### src/rtl/master_slave_feeder_pkg.sv
// Shared types and width constants for the master-slave feeder block.
package master_slave_feeder_types;

  localparam int unsigned DATA_W_DEF = 32;
  localparam int unsigned EMIT_CNT_W = 16;

  typedef enum logic {
    SECTION_IDLE = 1'b0,
    SECTION_GAP  = 1'b1
  } Sections;

  // Occupancy counter must represent 0..depth inclusive.
  function automatic int unsigned fifo_cnt_w(input int unsigned depth);
    return $clog2(depth + 1);
  endfunction

endpackage

### src/rtl/master_slave_feeder_fifo.sv
// Small circular FIFO; pointers wrap modulo DEPTH (DEPTH is a power of two).
module feeder_fifo
  import master_slave_feeder_types::*;
#(
  parameter int unsigned DATA_W = DATA_W_DEF,
  parameter int unsigned DEPTH  = 4
) (
  input  logic                          clk,
  input  logic                          rst,
  input  logic                          push_i,
  input  logic                          pop_i,
  input  logic [DATA_W-1:0]             data_i,
  output logic [DATA_W-1:0]             head_o,
  output logic [fifo_cnt_w(DEPTH)-1:0]  count_o,
  output logic                          full_o,
  output logic                          empty_o
);

  localparam int unsigned AW = $clog2(DEPTH);
  localparam int unsigned CW = fifo_cnt_w(DEPTH);

  logic [DATA_W-1:0] mem_q [DEPTH];
  logic [AW-1:0]     wr_ptr_q, rd_ptr_q;
  logic [CW-1:0]     count_q;
  logic              do_push, do_pop;

  assign full_o  = (count_q == CW'(DEPTH));
  assign empty_o = (count_q == '0);
  assign count_o = count_q;
  assign head_o  = mem_q[rd_ptr_q];
  assign do_push = push_i && !full_o;
  assign do_pop  = pop_i && !empty_o;

  always_ff @(posedge clk) begin
    if (do_push) mem_q[wr_ptr_q] <= data_i;
  end

  always_ff @(posedge clk or negedge rst) begin
    if (!rst) begin
      wr_ptr_q <= '0;
      rd_ptr_q <= '0;
      count_q  <= '0;
    end else begin
      if (do_push) wr_ptr_q <= wr_ptr_q + AW'(1);
      if (do_pop)  rd_ptr_q <= rd_ptr_q + AW'(1);
      case ({do_push, do_pop})
        2'b10:   count_q <= count_q + CW'(1);
        2'b01:   count_q <= count_q - CW'(1);
        default: count_q <= count_q;
      endcase
    end
  end

endmodule

### src/rtl/master_slave_feeder.sv
// Buffers upstream words, adds OFFSET, and publishes them as held value plus
// 1-cycle sync pulse with at least GAP idle cycles between pulses.
module master_slave_feeder
  import master_slave_feeder_types::*;
#(
  parameter int unsigned       DATA_W = DATA_W_DEF,
  parameter int unsigned       DEPTH  = 4,
  parameter int unsigned       GAP    = 2,
  parameter logic [DATA_W-1:0] OFFSET = '0
) (
  input  logic                  clk,
  input  logic                  rst,
  input  logic [DATA_W-1:0]     b_in_sig,
  input  logic                  b_in_sync,
  output logic                  b_in_notify,
  output logic [DATA_W-1:0]     ms_out_sig,
  output logic                  ms_out_sync,
  output logic [EMIT_CNT_W-1:0] emitted_cnt,
  output Sections               dbg_state_o
);

  localparam int unsigned CW = fifo_cnt_w(DEPTH);
  localparam int unsigned GW = (GAP > 1) ? $clog2(GAP) : 1;

  // Handshake: a word moves on a rising edge where b_in_sync && b_in_notify.
  // b_in_notify is a register derived only from the FIFO occupancy, so a pop
  // in the same cycle never lets a full FIFO accept a word.
  Sections               state_q, state_d;
  logic [GW-1:0]         gap_q, gap_d;
  logic [DATA_W-1:0]     sig_q, sig_d;
  logic                  sync_q, sync_d;
  logic [EMIT_CNT_W-1:0] emitted_q, emitted_d;
  logic                  notify_q, notify_d;

  logic                  push, pop, full, empty;
  logic [DATA_W-1:0]     head;
  logic [CW-1:0]         count, count_next;

  assign push = b_in_sync && notify_q && !full;

  feeder_fifo #(.DATA_W(DATA_W), .DEPTH(DEPTH)) u_fifo (
    .clk     (clk),
    .rst     (rst),
    .push_i  (push),
    .pop_i   (pop),
    .data_i  (b_in_sig),
    .head_o  (head),
    .count_o (count),
    .full_o  (full),
    .empty_o (empty)
  );

  assign count_next = count + CW'(push) - CW'(pop);
  assign notify_d   = (count_next != CW'(DEPTH));

  always_comb begin
    state_d   = state_q;
    gap_d     = gap_q;
    sig_d     = sig_q;
    sync_d    = 1'b0;
    emitted_d = emitted_q;
    pop       = 1'b0;
    case (state_q)
      SECTION_IDLE: begin
        if (!empty) begin
          pop       = 1'b1;
          sig_d     = head + OFFSET;
          sync_d    = 1'b1;
          emitted_d = emitted_q + EMIT_CNT_W'(1);
          if (GAP != 0) begin
            state_d = SECTION_GAP;
            gap_d   = GW'(GAP - 1);
          end
        end
      end
      SECTION_GAP: begin
        if (gap_q == '0) state_d = SECTION_IDLE;
        else             gap_d   = gap_q - GW'(1);
      end
      default: state_d = SECTION_IDLE;
    endcase
  end

  always_ff @(posedge clk or negedge rst) begin
    if (!rst) begin
      state_q   <= SECTION_IDLE;
      gap_q     <= '0;
      sig_q     <= '0;
      sync_q    <= 1'b0;
      emitted_q <= '0;
      notify_q  <= 1'b0;
    end else begin
      state_q   <= state_d;
      gap_q     <= gap_d;
      sig_q     <= sig_d;
      sync_q    <= sync_d;
      emitted_q <= emitted_d;
      notify_q  <= notify_d;
    end
  end

  assign b_in_notify = notify_q;
  assign ms_out_sig  = sig_q;
  assign ms_out_sync = sync_q;
  assign emitted_cnt = emitted_q;
  assign dbg_state_o = state_q;

endmodule

### config.mk
export PLATFORM = asap7
export DESIGN_NAME = master_slave_feeder
export DESIGN_NICKNAME = d
export VERILOG_FILES = /design/src/rtl/master_slave_feeder_pkg.sv /design/src/rtl/master_slave_feeder_fifo.sv /design/src/rtl/master_slave_feeder.sv
export SDC_FILE = /design/constraint.sdc
export NUM_CORES = 1
export LEC_CHECK = 0
export BUFFER_PORTS_ARGS = -buffer_cell BUFx4_ASAP7_75t_R
export CORE_MARGIN = 1
export CORE_UTILIZATION = 40
export CORNER = TC
export DETAILED_ROUTE_END_ITERATION = 16
export SKIP_LAST_GASP = 1
export SLEW_MARGIN = 20
export SYNTH_ARGS = -nofsm -noshare
export SYNTH_HDL_FRONTEND = slang
export SYNTH_HIERARCHICAL = 1
export SYNTH_MINIMUM_KEEP_SIZE = 0
export SYNTH_SLANG_ARGS = --single-unit
### constraint.sdc
# times in ps, capacitances in fF
create_clock -name clk -period 930 [get_ports clk]
set_input_delay 46.5 -clock clk [delete_from_list [all_inputs] [get_ports clk]]
set_output_delay 46.5 -clock clk [all_outputs]
set_load 3 [all_outputs]
==> metrics.txt, run 1 <==
PnR worst setup slack=446 ps; share of synthesized registers carrying an async set or reset=31.6%; endpoint type of the worst setup path=flop; pwr dens=9420 nW/um2; maximum number of pins on one net before global-route repair=75; Port-buffer cells=85; max-slew violations=0; Internal Power=865 uW; FF+latch count, synth=187; # setup viols final=0; via density per instance=6.55; H-Tree Depth=4; number of cells on the critical path=9; end-of-flow core utilization=47.4%; synthesized instance count=937; CORE AREA=303 um2; global-route wire length before repair=3610 um; relative contribution of combinational cells to total power=47.4%; hold path depth=3; M2 Usage GRT=17.8%; TritonCTS clock tree=done; arrival time of data at the critical path endpoint=562 ps; die height=19.6 um; layer carrying the most global-route usage=M2; clk root buf=BUFx4_ASAP7_75t_R; area growth from synthesis to layout=16.2%; kind of cell adding the most delay to the critical path=simple AND/OR/NAND/NOR gates; average cell area after synthesis=0.132 um2; Reg area=59.7 um2; top cells by area in the synthesized netlist=DFFHQNx1_ASAP7_75t_R, DFFASRHQNx1_ASAP7_75t_R, AO21x1_ASAP7_75t_R, NOR2x1_ASAP7_75t_R, NAND2x1_ASAP7_75t_R; Starting DRT DRC Count=224; synthesis warning total=33; final net count=1123; highest ir drop seen on vdd=2.15 mV; data required time at the worst endpoint=1009 ps; M4 GRT Util=1.88%; multi-input combinational cell area=52.0 um2; Worst Hold Class=in2reg; post-detailed-route wirelength per cell=1.87 um; commonest cells after routing, fill and taps aside=AO21x1_ASAP7_75t_R, INVx1_ASAP7_75t_R, DFFHQNx1_ASAP7_75t_R, NOR2x1_ASAP7_75t_R, BUFx4_ASAP7_75t_R; Max Cap Violations=0; GR M3 Demand/Resource=14.3%; static power due to leakage=0.109 uW; total length of routed wires=2300 um; CTS Sinks=187; via count of the routed design=8055; proportion of layout cells with a drive suffix above 1=24.9%; cell type contributing the most total cell area after synthesis=DFFHQNx1_ASAP7_75t_R; HPWL after detailed placement=1430 um; antenna fix cells=0; clock input transition at the sequential cells of the worst setup and hold paths=22 ps; transition at the pin with the smallest max-transition slack=239 ps; cell occurring most often along the worst timing path=NOR2x1_ASAP7_75t_R; outcome=finished, final reports clean; RSZ-0062 raised after global routing=no; most common library cell in the layout ignoring fill and taps=AO21x1_ASAP7_75t_R; R2R cell count=9; number of rows created at floorplan=64; Congestion Overflow GR=0; distinct cell type count after synthesis=26; final setup skew=7.03 ps; final cell count without fillers=1229; worst slew margin relative to its limit=25.3%; Die Area=383 um2; detailed-router iteration count before antenna repair=4; via count of the first global-routing pass=7247; area fraction of the dominant cell type after synthesis=30.2%; crit path time final=484 ps; DRC viols=0; post-route fraction of the period consumed by the critical path=52.0%; IO Count=86; setup_tns=0 ps; class of the most critical setup path=reg2reg; number of buffers on the longest clock path=2; Setup crit start kind=flop; switching power total=487 uW; Sw Ratio=36.0%; count of filler cells inserted in the layout=1607; count of antenna-violating nets left after detailed routing=0; GRT Resource Usage Total=7.31%; part of the total power dissipated in the clock network=14.8%; Die W=19.6 um; effective utilization at floorplan=40.8%; maximum fanout encountered on the critical timing path=34; final RePlAce weighted congestion=0.539; number of placed cells counting well taps=1155; post-synth design cell area=124 um2; sequential share of power=37.8%; final hold violations=0; critical path's largest stage delay=87 ps; worst-case setup slack after placement=464 ps; f_max=2.07 GHz; Critical-path top delay cell=DFFASRHQNx1_ASAP7_75t_R; top flip-flop cell by instance count after synthesis=DFFHQNx1_ASAP7_75t_R; chain of cells forming the critical path=NAND2x2 > NOR2x1 > OR3x1 > INVx1 > AND2x2 > OA211x2 > BUFx3 > NOR2x1 > AO21x1; clock buffers created by TritonCTS=17; later-pin clock latency in the skew report=88 ps; post-synthesis sequential area ratio=48.3%; crit path buf inv count=2
[sequential cells by signal, indices dropped and copies added (netlist names)]
signal,cells
u_fifo/mem_q,128
ms_out_sig,32
emitted_cnt,16
u_fifo/count_o,3
u_fifo/rd_ptr_q,2
u_fifo/wr_ptr_q,2
b_in_notify,1
dbg_state_o,1
gap_q,1
ms_out_sync,1
[cells in the mapped netlist, drive strengths merged (2+ instances only)]
master	instances
AO21	191
INV	130
DFFHQN	128
NOR2	99
NAND2	70
AND3	63
BUF	63
DFFASRHQN	59
OA211	38
OA21	37
XNOR2	17
OR3	13
AND2	9
OAI21	7
OR4	5
AND4	2
OR2	2
TIEHI	2
[metal layers]
| metal | part of all wire (%) | wire (um) |
|---|---|---|
| M5 | 2.4 | 56 |
| M7 | 0 | 0 |
| M6 | 0 | 0 |
| M2 | 46 | 1060 |
| M4 | 4.9 | 112 |
| M3 | 47 | 1070 |
[cell families (layout without fill, tap and decap cells)]
group	Yosys count	in the layout	synth area share, %
DFF	187	187	48.3
and+or+nand+nor	264	264	18.9
xor gates and xnor gates	18	18	2.38
AOI/OAI and AO/OA	273	273	20.8
other	2	59	0.0708
buffers and inverters	193	300	9.53
[power groups by stage]
stage               combinational [uW]  sequential (uW)  clock [uW]
floorplan                          571              508           0
CTS                                645              512         203
finish                             641              511         201
detailed placement                 640              520           0
global placement                   632              520           0
global route                       676              518         210
[final cells by class]
type | instances | share of cell area, %
clock buffers | 20 | 2.75
clock inverters | 12 | 2.16
inverters | 130 | 3.99
multi-input cells | 555 | 36.2
flip-flops and latches | 187 | 41.6
well taps | 128 | 2.60
tie cells | 59 | 1.80
repair buffers | 138 | 8.92
[metrics by stage]
stage / total power [uW] / cell area (um2) / hold slack (ps)
6_report: 1350 / 144 / 6.03
5_1_grt: 1400 / 144 / 0.157
4_1_cts: 1360 / 143 / 0.0763
3_5_place_dp: 1160 / 134 / 64.6
3_3_place_gp: 1150 / 133 / 64.5
2_1_floorplan: 1080 / 126 / 25.3
[path summary, 6_finish.rpt]
| path | slack, ps | end | from |
|---|---|---|---|
| max in group asynchronous | 861 | ms_out_sig[26]$_DFFE_PN0P_ | rst |
| min in group asynchronous | 14 | ms_out_sig[10]$_DFFE_PN0P_ | rst |
| worst max-delay path | 446 | u_fifo/mem_q[2][29]$_DFFE_PP_ | u_fifo/count_o[0]$_DFFE_PN0P_ |
| worst min register to register | 65 | u_fifo/mem_q[1][26]$_DFFE_PP_ | u_fifo/mem_q[1][26]$_DFFE_PP_ |
| worst max register to register | 446 | u_fifo/mem_q[2][29]$_DFFE_PP_ | u_fifo/count_o[0]$_DFFE_PN0P_ |
| worst min-delay path | 6 | u_fifo/mem_q[0][1]$_DFFE_PP_ | b_in_sig[1] |
[worst reg2reg max path, stage by stage, from the launching register on]
cell and delay, ps:
DFFASRHQNx1_ASAP7_75t_R 87, NAND2x2_ASAP7_75t_R 32, NOR2x1_ASAP7_75t_R 15, OR3x1_ASAP7_75t_R 40, INVx1_ASAP7_75t_R 31, AND2x2_ASAP7_75t_R 30, OA211x2_ASAP7_75t_R 82, BUFx3_ASAP7_75t_R 93
NOR2x1_ASAP7_75t_R 41, AO21x1_ASAP7_75t_R 26
[timing repair]
item	CTS	global route
resized for setup	0	0
hold buffers	33	9
endpoints found under the hold margin	161	23
setup buffers	0	0
setup endpoints to repair	0	0
Power figures use the tool's default switching activity.
==> run 2: changes to the inputs <==
--- a/config.mk
+++ b/config.mk
@@ -5,6 +5,7 @@
 export SDC_FILE = /design/constraint.sdc
 export NUM_CORES = 1
 export LEC_CHECK = 0
+export ABC_AREA = 1
 export BUFFER_PORTS_ARGS = -buffer_cell BUFx4_ASAP7_75t_R
 export CORE_MARGIN = 1
 export CORE_UTILIZATION = 40
==> constraint.sdc (replaced) <==
# times in ps, capacitances in fF
create_clock -name clk -period 440 [get_ports clk]
set_input_delay 22 -clock clk [delete_from_list [all_inputs] [get_ports clk]]
set_output_delay 22 -clock clk [all_outputs]
set_load 3 [all_outputs]
==> metrics.txt, run 2 <==
data required time at the worst endpoint=519 ps (-489 ps); endpoint type of the worst setup path=flop; Starting DRT DRC Count=135 (-40%); die height=19.6 um (about the same); highest ir drop seen on vdd=6.50 mV (+200%); via count of the routed design=8380 (+4.0%); Congestion Overflow GR=0 (unchanged); RSZ-0062 raised after global routing=no; IO Count=86 (unchanged); R2R cell count=10 (+1); M4 GRT Util=1.96% (+0.081 points); Setup crit start kind=flop; chain of cells forming the critical path=NAND2x2 > NOR2x1 > INVx1 > AND3x1 > OAI21x1 > NOR2x2 > BUFx3 > NOR2x1 > AO21x1 > BUFx2; final setup skew=7.30 ps (+0.272 ps); launching instance or port of the critical path=u_fifo/count_o[1]$_DFFE_PN0P_; pwr dens=19700 nW/um2 (+110%); proportion of layout cells with a drive suffix above 1=24.9% (about the same); GRT Resource Usage Total=7.65% (+0.34 points); switching power total=1080 uW (+120%); later-pin clock latency in the skew report=87 ps (about the same); post-synthesis sequential area ratio=48.3% (about the same); Internal Power=1860 uW (+120%); H-Tree Depth=4 (unchanged); number of rows created at floorplan=64 (unchanged); class of the most critical setup path=reg2reg; number of buffers on the longest clock path=2 (unchanged); total length of routed wires=2380 um (+3.4%); top flip-flop cell by instance count after synthesis=DFFHQNx1_ASAP7_75t_R; final net count=1195 (+6.4%); setup_tns=0 ps (unchanged); M2 Usage GRT=19.2% (+1.4 points); final hold violations=0 (unchanged); Worst Hold Class=in2reg; effective utilization at floorplan=40.8% (about the same); most common cell in the netlist=AO21x1_ASAP7_75t_R; part of the total power dissipated in the clock network=14.3% (-0.5 points); post-detailed-route wirelength per cell=1.83 um (-2.3%); area growth from synthesis to layout=21.1%; FF-to-FF End=u_fifo/mem_q[1][1]$_DFFE_PP_; commonest cells after routing, fill and taps aside=AO21x1_ASAP7_75t_R, DFFHQNx1_ASAP7_75t_R, BUFx2_ASAP7_75t_R, NOR2x1_ASAP7_75t_R, INVx1_ASAP7_75t_R; crit path time final=385 ps (-98.9 ps); synthesized instance count=920 (-1.8%); GR M3 Demand/Resource=14.5% (+0.24 points); clock buffers created by TritonCTS=17 (unchanged); post-synth design cell area=124 um2 (about the same); critical path's largest stage delay=76 ps (-11 ps); CTS Sinks=187 (unchanged); max-slew violations=0 (unchanged); most common library cell in the layout ignoring fill and taps=AO21x1_ASAP7_75t_R; average cell area after synthesis=0.134 um2 (+1.9%); postcts setup bufs=0 (unchanged); distinct cell type count after synthesis=22 (-15%); HPWL after detailed placement=1460 um (+2.1%); cell type contributing the most total cell area after synthesis=DFFHQNx1_ASAP7_75t_R; top cells by area in the synthesized netlist=DFFHQNx1_ASAP7_75t_R, AO21x1_ASAP7_75t_R, DFFASRHQNx1_ASAP7_75t_R, NOR2x1_ASAP7_75t_R, OAI21x1_ASAP7_75t_R; clock input transition at the sequential cells of the worst setup and hold paths=20 ps (-2 ps); via density per instance=6.44 (-1.7%); Max Cap Violations=0 (unchanged); CORE AREA=303 um2 (unchanged); TritonCTS clock tree=done; share of synthesized registers carrying an async set or reset=31.6% (unchanged); Die W=19.6 um (about the same); arrival time of data at the critical path endpoint=464 ps (-98 ps); maximum fanout encountered on the critical timing path=34 (unchanged); reg2reg setup slack=55 ps (-391 ps); FF+latch count, synth=187 (unchanged); static power due to leakage=0.111 uW (+2.2%); Reg with most FFs=u_fifo/mem_q; Port-buffer cells=85 (unchanged); number of flip-flops in the largest register=128 (unchanged); f_max=2.60 GHz (+26%); sequential share of power=37.3% (-0.5 points); Commonest cells post-synth=AO21x1_ASAP7_75t_R, DFFHQNx1_ASAP7_75t_R, NOR2x1_ASAP7_75t_R; count of antenna-violating nets left after detailed routing=0 (unchanged); via count of the first global-routing pass=7876 (+8.7%); DRC viols=0 (unchanged); synthesis warning total=33 (unchanged); Die Area=383 um2 (about the same); area fraction of the dominant cell type after synthesis=30.2% (about the same); final cell count without fillers=1301 (+5.9%); maximum number of pins on one net before global-route repair=65 (-13%); outcome=finished, final reports clean; transition at the pin with the smallest max-transition slack=198 ps (-40.8 ps); relative contribution of combinational cells to total power=48.4% (+1.0 points); # setup viols final=0 (unchanged); launch instance of the worst register-to-register path=u_fifo/count_o[1]$_DFFE_PN0P_; final RePlAce weighted congestion=0.526 (-2.4%); worst slew margin relative to its limit=38.1% (+13 points); clk root buf=BUFx4_ASAP7_75t_R; Critical-path top delay cell=DFFASRHQNx1_ASAP7_75t_R; antenna fix cells=0 (unchanged); global-route wire length before repair=3840 um (+6.3%); cell occurring most often along the worst timing path=NOR2x1_ASAP7_75t_R; layer carrying the most global-route usage=M2; crit path capture=u_fifo/mem_q[1][1]$_DFFE_PP_; Sw Ratio=36.7% (+0.64 points); number of placed cells counting well taps=1147 (-0.69%); detailed-router iteration count before antenna repair=3 (-1); post-route fraction of the period consumed by the critical path=87.4% (+35 points)
## run 2: logic make-up after synthesis
kind of cell    synth area share, %
buf+inv                        7.77
simple gates                   13.8
other cells                  0.0708
flops                          48.3
xor+xnor                       1.82
compound gates                 28.3
## run 2: worst min-delay path by stage
stage / from / end / slack (ps) / cells after the start
3_3_place_gp: rst / emitted_cnt[12]$_DFFE_PN0P_ / 56 / 1
2_1_floorplan: rst / b_in_notify$_DFF_PN0_ / 0.8 / 0
6_report: b_in_sig[16] / u_fifo/mem_q[1][16]$_DFFE_PP_ / 4 / 4
4_1_cts: b_in_sig[17] / u_fifo/mem_q[2][17]$_DFFE_PP_ / 0.003 / 4
3_5_place_dp: b_in_sig[16] / u_fifo/mem_q[2][16]$_DFFE_PP_ / 57 / 2
5_1_grt: b_in_sig[16] / u_fifo/mem_q[2][16]$_DFFE_PP_ / 0.1 / 4
## run 2: final cells by class
type                    count  area [um2]
well taps                 128        3.73
inverters                 101        4.46
tie cells                  59        2.58
clock inverters            10        1.20
repair buffers            224        19.4
flip-flops and latches    187        59.7
clock buffers              22        4.46
multi-input cells         570        54.3
fillers                  1586         153
## run 2: metal layers
metal  vias up  wire, um
M4          54       158
M6           0         0
M1        3413         -
M3         326      1080
M7           -         0
M5           0        54
M2        4587      1080
## run 2: stage by stage
stage / utilization, % / setup WS, ps / hold WS, ps / cell area, um2 / power, uW
after CTS: 49.3 / 59.1 / 0.00342 / 150 / 2960
after global placement: 44.5 / 89.6 / 56.1 / 135 / 2470
after floorplan: - / 105 / 0.837 / 126 / 2280
after global routing: 49.4 / 39.0 / 0.129 / 150 / 3060
final: 49.4 / 55.2 / 3.61 / 150 / 2940
after detailed placement: 44.6 / 82.4 / 56.7 / 135 / 2480
## run 2: critical path, delay by kind of cell, from the launching register on
family | cells | cell delay, ps
and+or+nand+nor | 5 | 126
buffers and inverters | 3 | 88
DFF | 1 | 76
AOI/OAI and AO/OA | 2 | 73
## run 2: timing repair
| item | CTS | global route |
|---|---|---|
| hold buffers | 119 | 3 |
| setup endpoints to repair | 0 | 0 |
| endpoints found under the hold margin | 187 | 4 |
## run 2: power groups by stage
stage / Combinational [uW] / Clock (uW) / Sequential [uW]
floorplan: 1180 / 0 / 1100
global placement: 1360 / 0 / 1110
detailed placement: 1370 / 0 / 1120
CTS: 1430 / 429 / 1100
global route: 1500 / 442 / 1110
finish: 1420 / 422 / 1100
==> run 3: changes to the inputs <==
==> constraint.sdc (replaced) <==
# times in ps, capacitances in fF
create_clock -name clk -period 420 [get_ports clk]
set_input_delay 21 -clock clk [delete_from_list [all_inputs] [get_ports clk]]
set_output_delay 21 -clock clk [all_outputs]
set_load 3 [all_outputs]
==> metrics.txt, run 3 (synthesis results as in run 2) <==
Starting DRT DRC Count=160 (+19%); static power due to leakage=0.112 uW (+0.44%); postcts setup bufs=0 (unchanged); outcome=finished, final reports clean; most common library cell in the layout ignoring fill and taps=AO21x1_ASAP7_75t_R; final total power=3090 uW (+5.0%); data required time at the worst endpoint=500 ps (-20 ps); class of the most critical setup path=reg2reg; number of buffers on the longest clock path=2 (unchanged); GRT Resource Usage Total=7.77% (+0.12 points); DRC viols=0 (unchanged); Worst Hold Class=in2async; PnR worst setup slack=31.3 ps (-23.9 ps); maximum number of pins on one net before global-route repair=65 (unchanged); post-route fraction of the period consumed by the critical path=92.6% (+5.1 points); antenna fix cells=0 (unchanged); CTS Sinks=187 (unchanged); Die W=19.6 um (unchanged); post-detailed-route wirelength per cell=1.84 um (+0.89%); final RePlAce weighted congestion=0.528 (+0.48%); highest ir drop seen on vdd=6.76 mV (+3.9%); arrival time of data at the critical path endpoint=468 ps (+4 ps); M2 routed wirelength after detailed routing=1070 um (-1.4%); pwr dens=20500 nW/um2 (+4.5%); Max Cap Violations=0 (unchanged); Die Area=383 um2 (unchanged); count of antenna-violating nets left after detailed routing=0 (unchanged); launching instance or port of the critical path=u_fifo/count_o[1]$_DFFE_PN0P_; # setup viols final=0 (unchanged); HPWL after detailed placement=1470 um (+0.78%); detailed-router iteration count before antenna repair=4 (+1); f_max=2.57 GHz (-1.0%); transition at the pin with the smallest max-transition slack=195 ps (-3.42 ps); CORE AREA=303 um2 (unchanged); via count of the routed design=8420 (+0.48%); worst slew margin relative to its limit=39.2% (+1.1 points); later-pin clock latency in the skew report=87 ps (about the same); total length of routed wires=2410 um (+1.4%); RSZ-0062 raised after global routing=no; final net count=1202 (+0.59%); worst-case setup slack after placement=59.6 ps (-22.8 ps); R2R cell count=10 (unchanged); endpoint type of the worst setup path=flop; via count of the first global-routing pass=7881 (+0.063%); maximum fanout encountered on the critical timing path=30 (-12%); launch instance of the worst register-to-register path=u_fifo/count_o[1]$_DFFE_PN0P_; FF-to-FF End=u_fifo/mem_q[1][6]$_DFFE_PP_; effective utilization at floorplan=40.8% (unchanged); proportion of layout cells with a drive suffix above 1=25.3% (+0.45 points); area growth from synthesis to layout=21.7%; TritonCTS clock tree=done; Port-buffer cells=85 (unchanged); crit path time final=389 ps (+3.93 ps); Reg with most FFs=u_fifo/mem_q; setup_tns=0 ps (unchanged); final setup skew=6.80 ps (-0.502 ps); commonest cells after routing, fill and taps aside=AO21x1_ASAP7_75t_R, BUFx2_ASAP7_75t_R, DFFHQNx1_ASAP7_75t_R, NOR2x1_ASAP7_75t_R, INVx1_ASAP7_75t_R; number of flip-flops in the largest register=128 (unchanged); number of rows created at floorplan=64 (unchanged); H-Tree Depth=4 (unchanged); global-route wire length before repair=3880 um (+1.2%); reg2reg setup slack=31 ps (-24 ps); Setup crit start kind=flop; Congestion Overflow GR=0 (unchanged); final hold violations=0 (unchanged); max-slew violations=0 (unchanged); die height=19.6 um (unchanged); clock input transition at the sequential cells of the worst setup and hold paths=19 ps (about the same); clk root buf=BUFx4_ASAP7_75t_R; crit path capture=u_fifo/mem_q[1][6]$_DFFE_PP_; via density per instance=6.44 (about the same); M4 routed wirelength=166 um (+5.1%); clock buffers created by TritonCTS=17 (unchanged); M3 WL post-DR=1130 um (+4.0%); IO Count=86 (unchanged); cts-stage hold buffer count=122 (+2.5%)
-- run 3: power breakdown --
part	internal [uW]	switching [uW]	total, uW	leakage [uW]
clock network	234	209	443	0.00785
registers	982	175	1160	0.0394
logic	739	751	1490	0.0647
-- run 3: metal layers --
metal  up-vias  share of wire [%]  global-route usage, %
M3         340                 47                   15.0
M4          53                6.9                   1.97
M1        3427                  -                      -
M5           2                2.2                   1.96
M6           0                  0                      0
M7           -                  0                      0
M2        4598                 44                   19.2
-- run 3: final cells by class --
type / count / area (um2)
clock buffer: 22 / 4.46
tap: 128 / 3.73
fill: 1638 / 153
clock inverter: 10 / 1.39
timing repair buffer: 231 / 19.8
inverter: 101 / 4.46
multi-input combinational: 570 / 54.3
sequential: 187 / 59.7
tie: 59 / 2.58
-- run 3: worst min-delay path by stage --
stage	cells past startpoint	endpoint	start	slack (ps)
after floorplan	0	b_in_notify$_DFF_PN0_	rst	-0.2
after global placement	2	u_fifo/mem_q[1][18]$_DFFE_PP_	b_in_sig[18]	55
after detailed placement	2	u_fifo/mem_q[1][23]$_DFFE_PP_	b_in_sig[23]	56
after CTS	4	u_fifo/mem_q[2][21]$_DFFE_PP_	b_in_sig[21]	0.2
after global routing	5	b_in_notify$_DFF_PN0_	b_in_sync	7
final	5	emitted_cnt[12]$_DFFE_PN0P_	rst	6
-- run 3: worst max-delay path, stage by stage, from the launching register on --
cell and delay, ps:
DFFASRHQNx1_ASAP7_75t_R 76, NAND2x2_ASAP7_75t_R 31, NOR2x1_ASAP7_75t_R 14, INVx1_ASAP7_75t_R 11, AND3x1_ASAP7_75t_R 38, OAI21x1_ASAP7_75t_R 48
NOR2x2_ASAP7_75t_R 47, BUFx6f_ASAP7_75t_R 43, NOR2x1_ASAP7_75t_R 18, AO21x1_ASAP7_75t_R 24, BUFx2_ASAP7_75t_R 19
-- run 3: stage by stage --
stage	hold slack [ps]	instances	util, %	area [um2]
floorplan	-0.163	977	-	126
global placement	55.5	1147	44.5	135
detailed placement	55.8	1147	44.5	135
CTS	0.195	1301	49.4	150
global route	6.85	1308	49.6	150
finish	6.00	1308	49.6	150
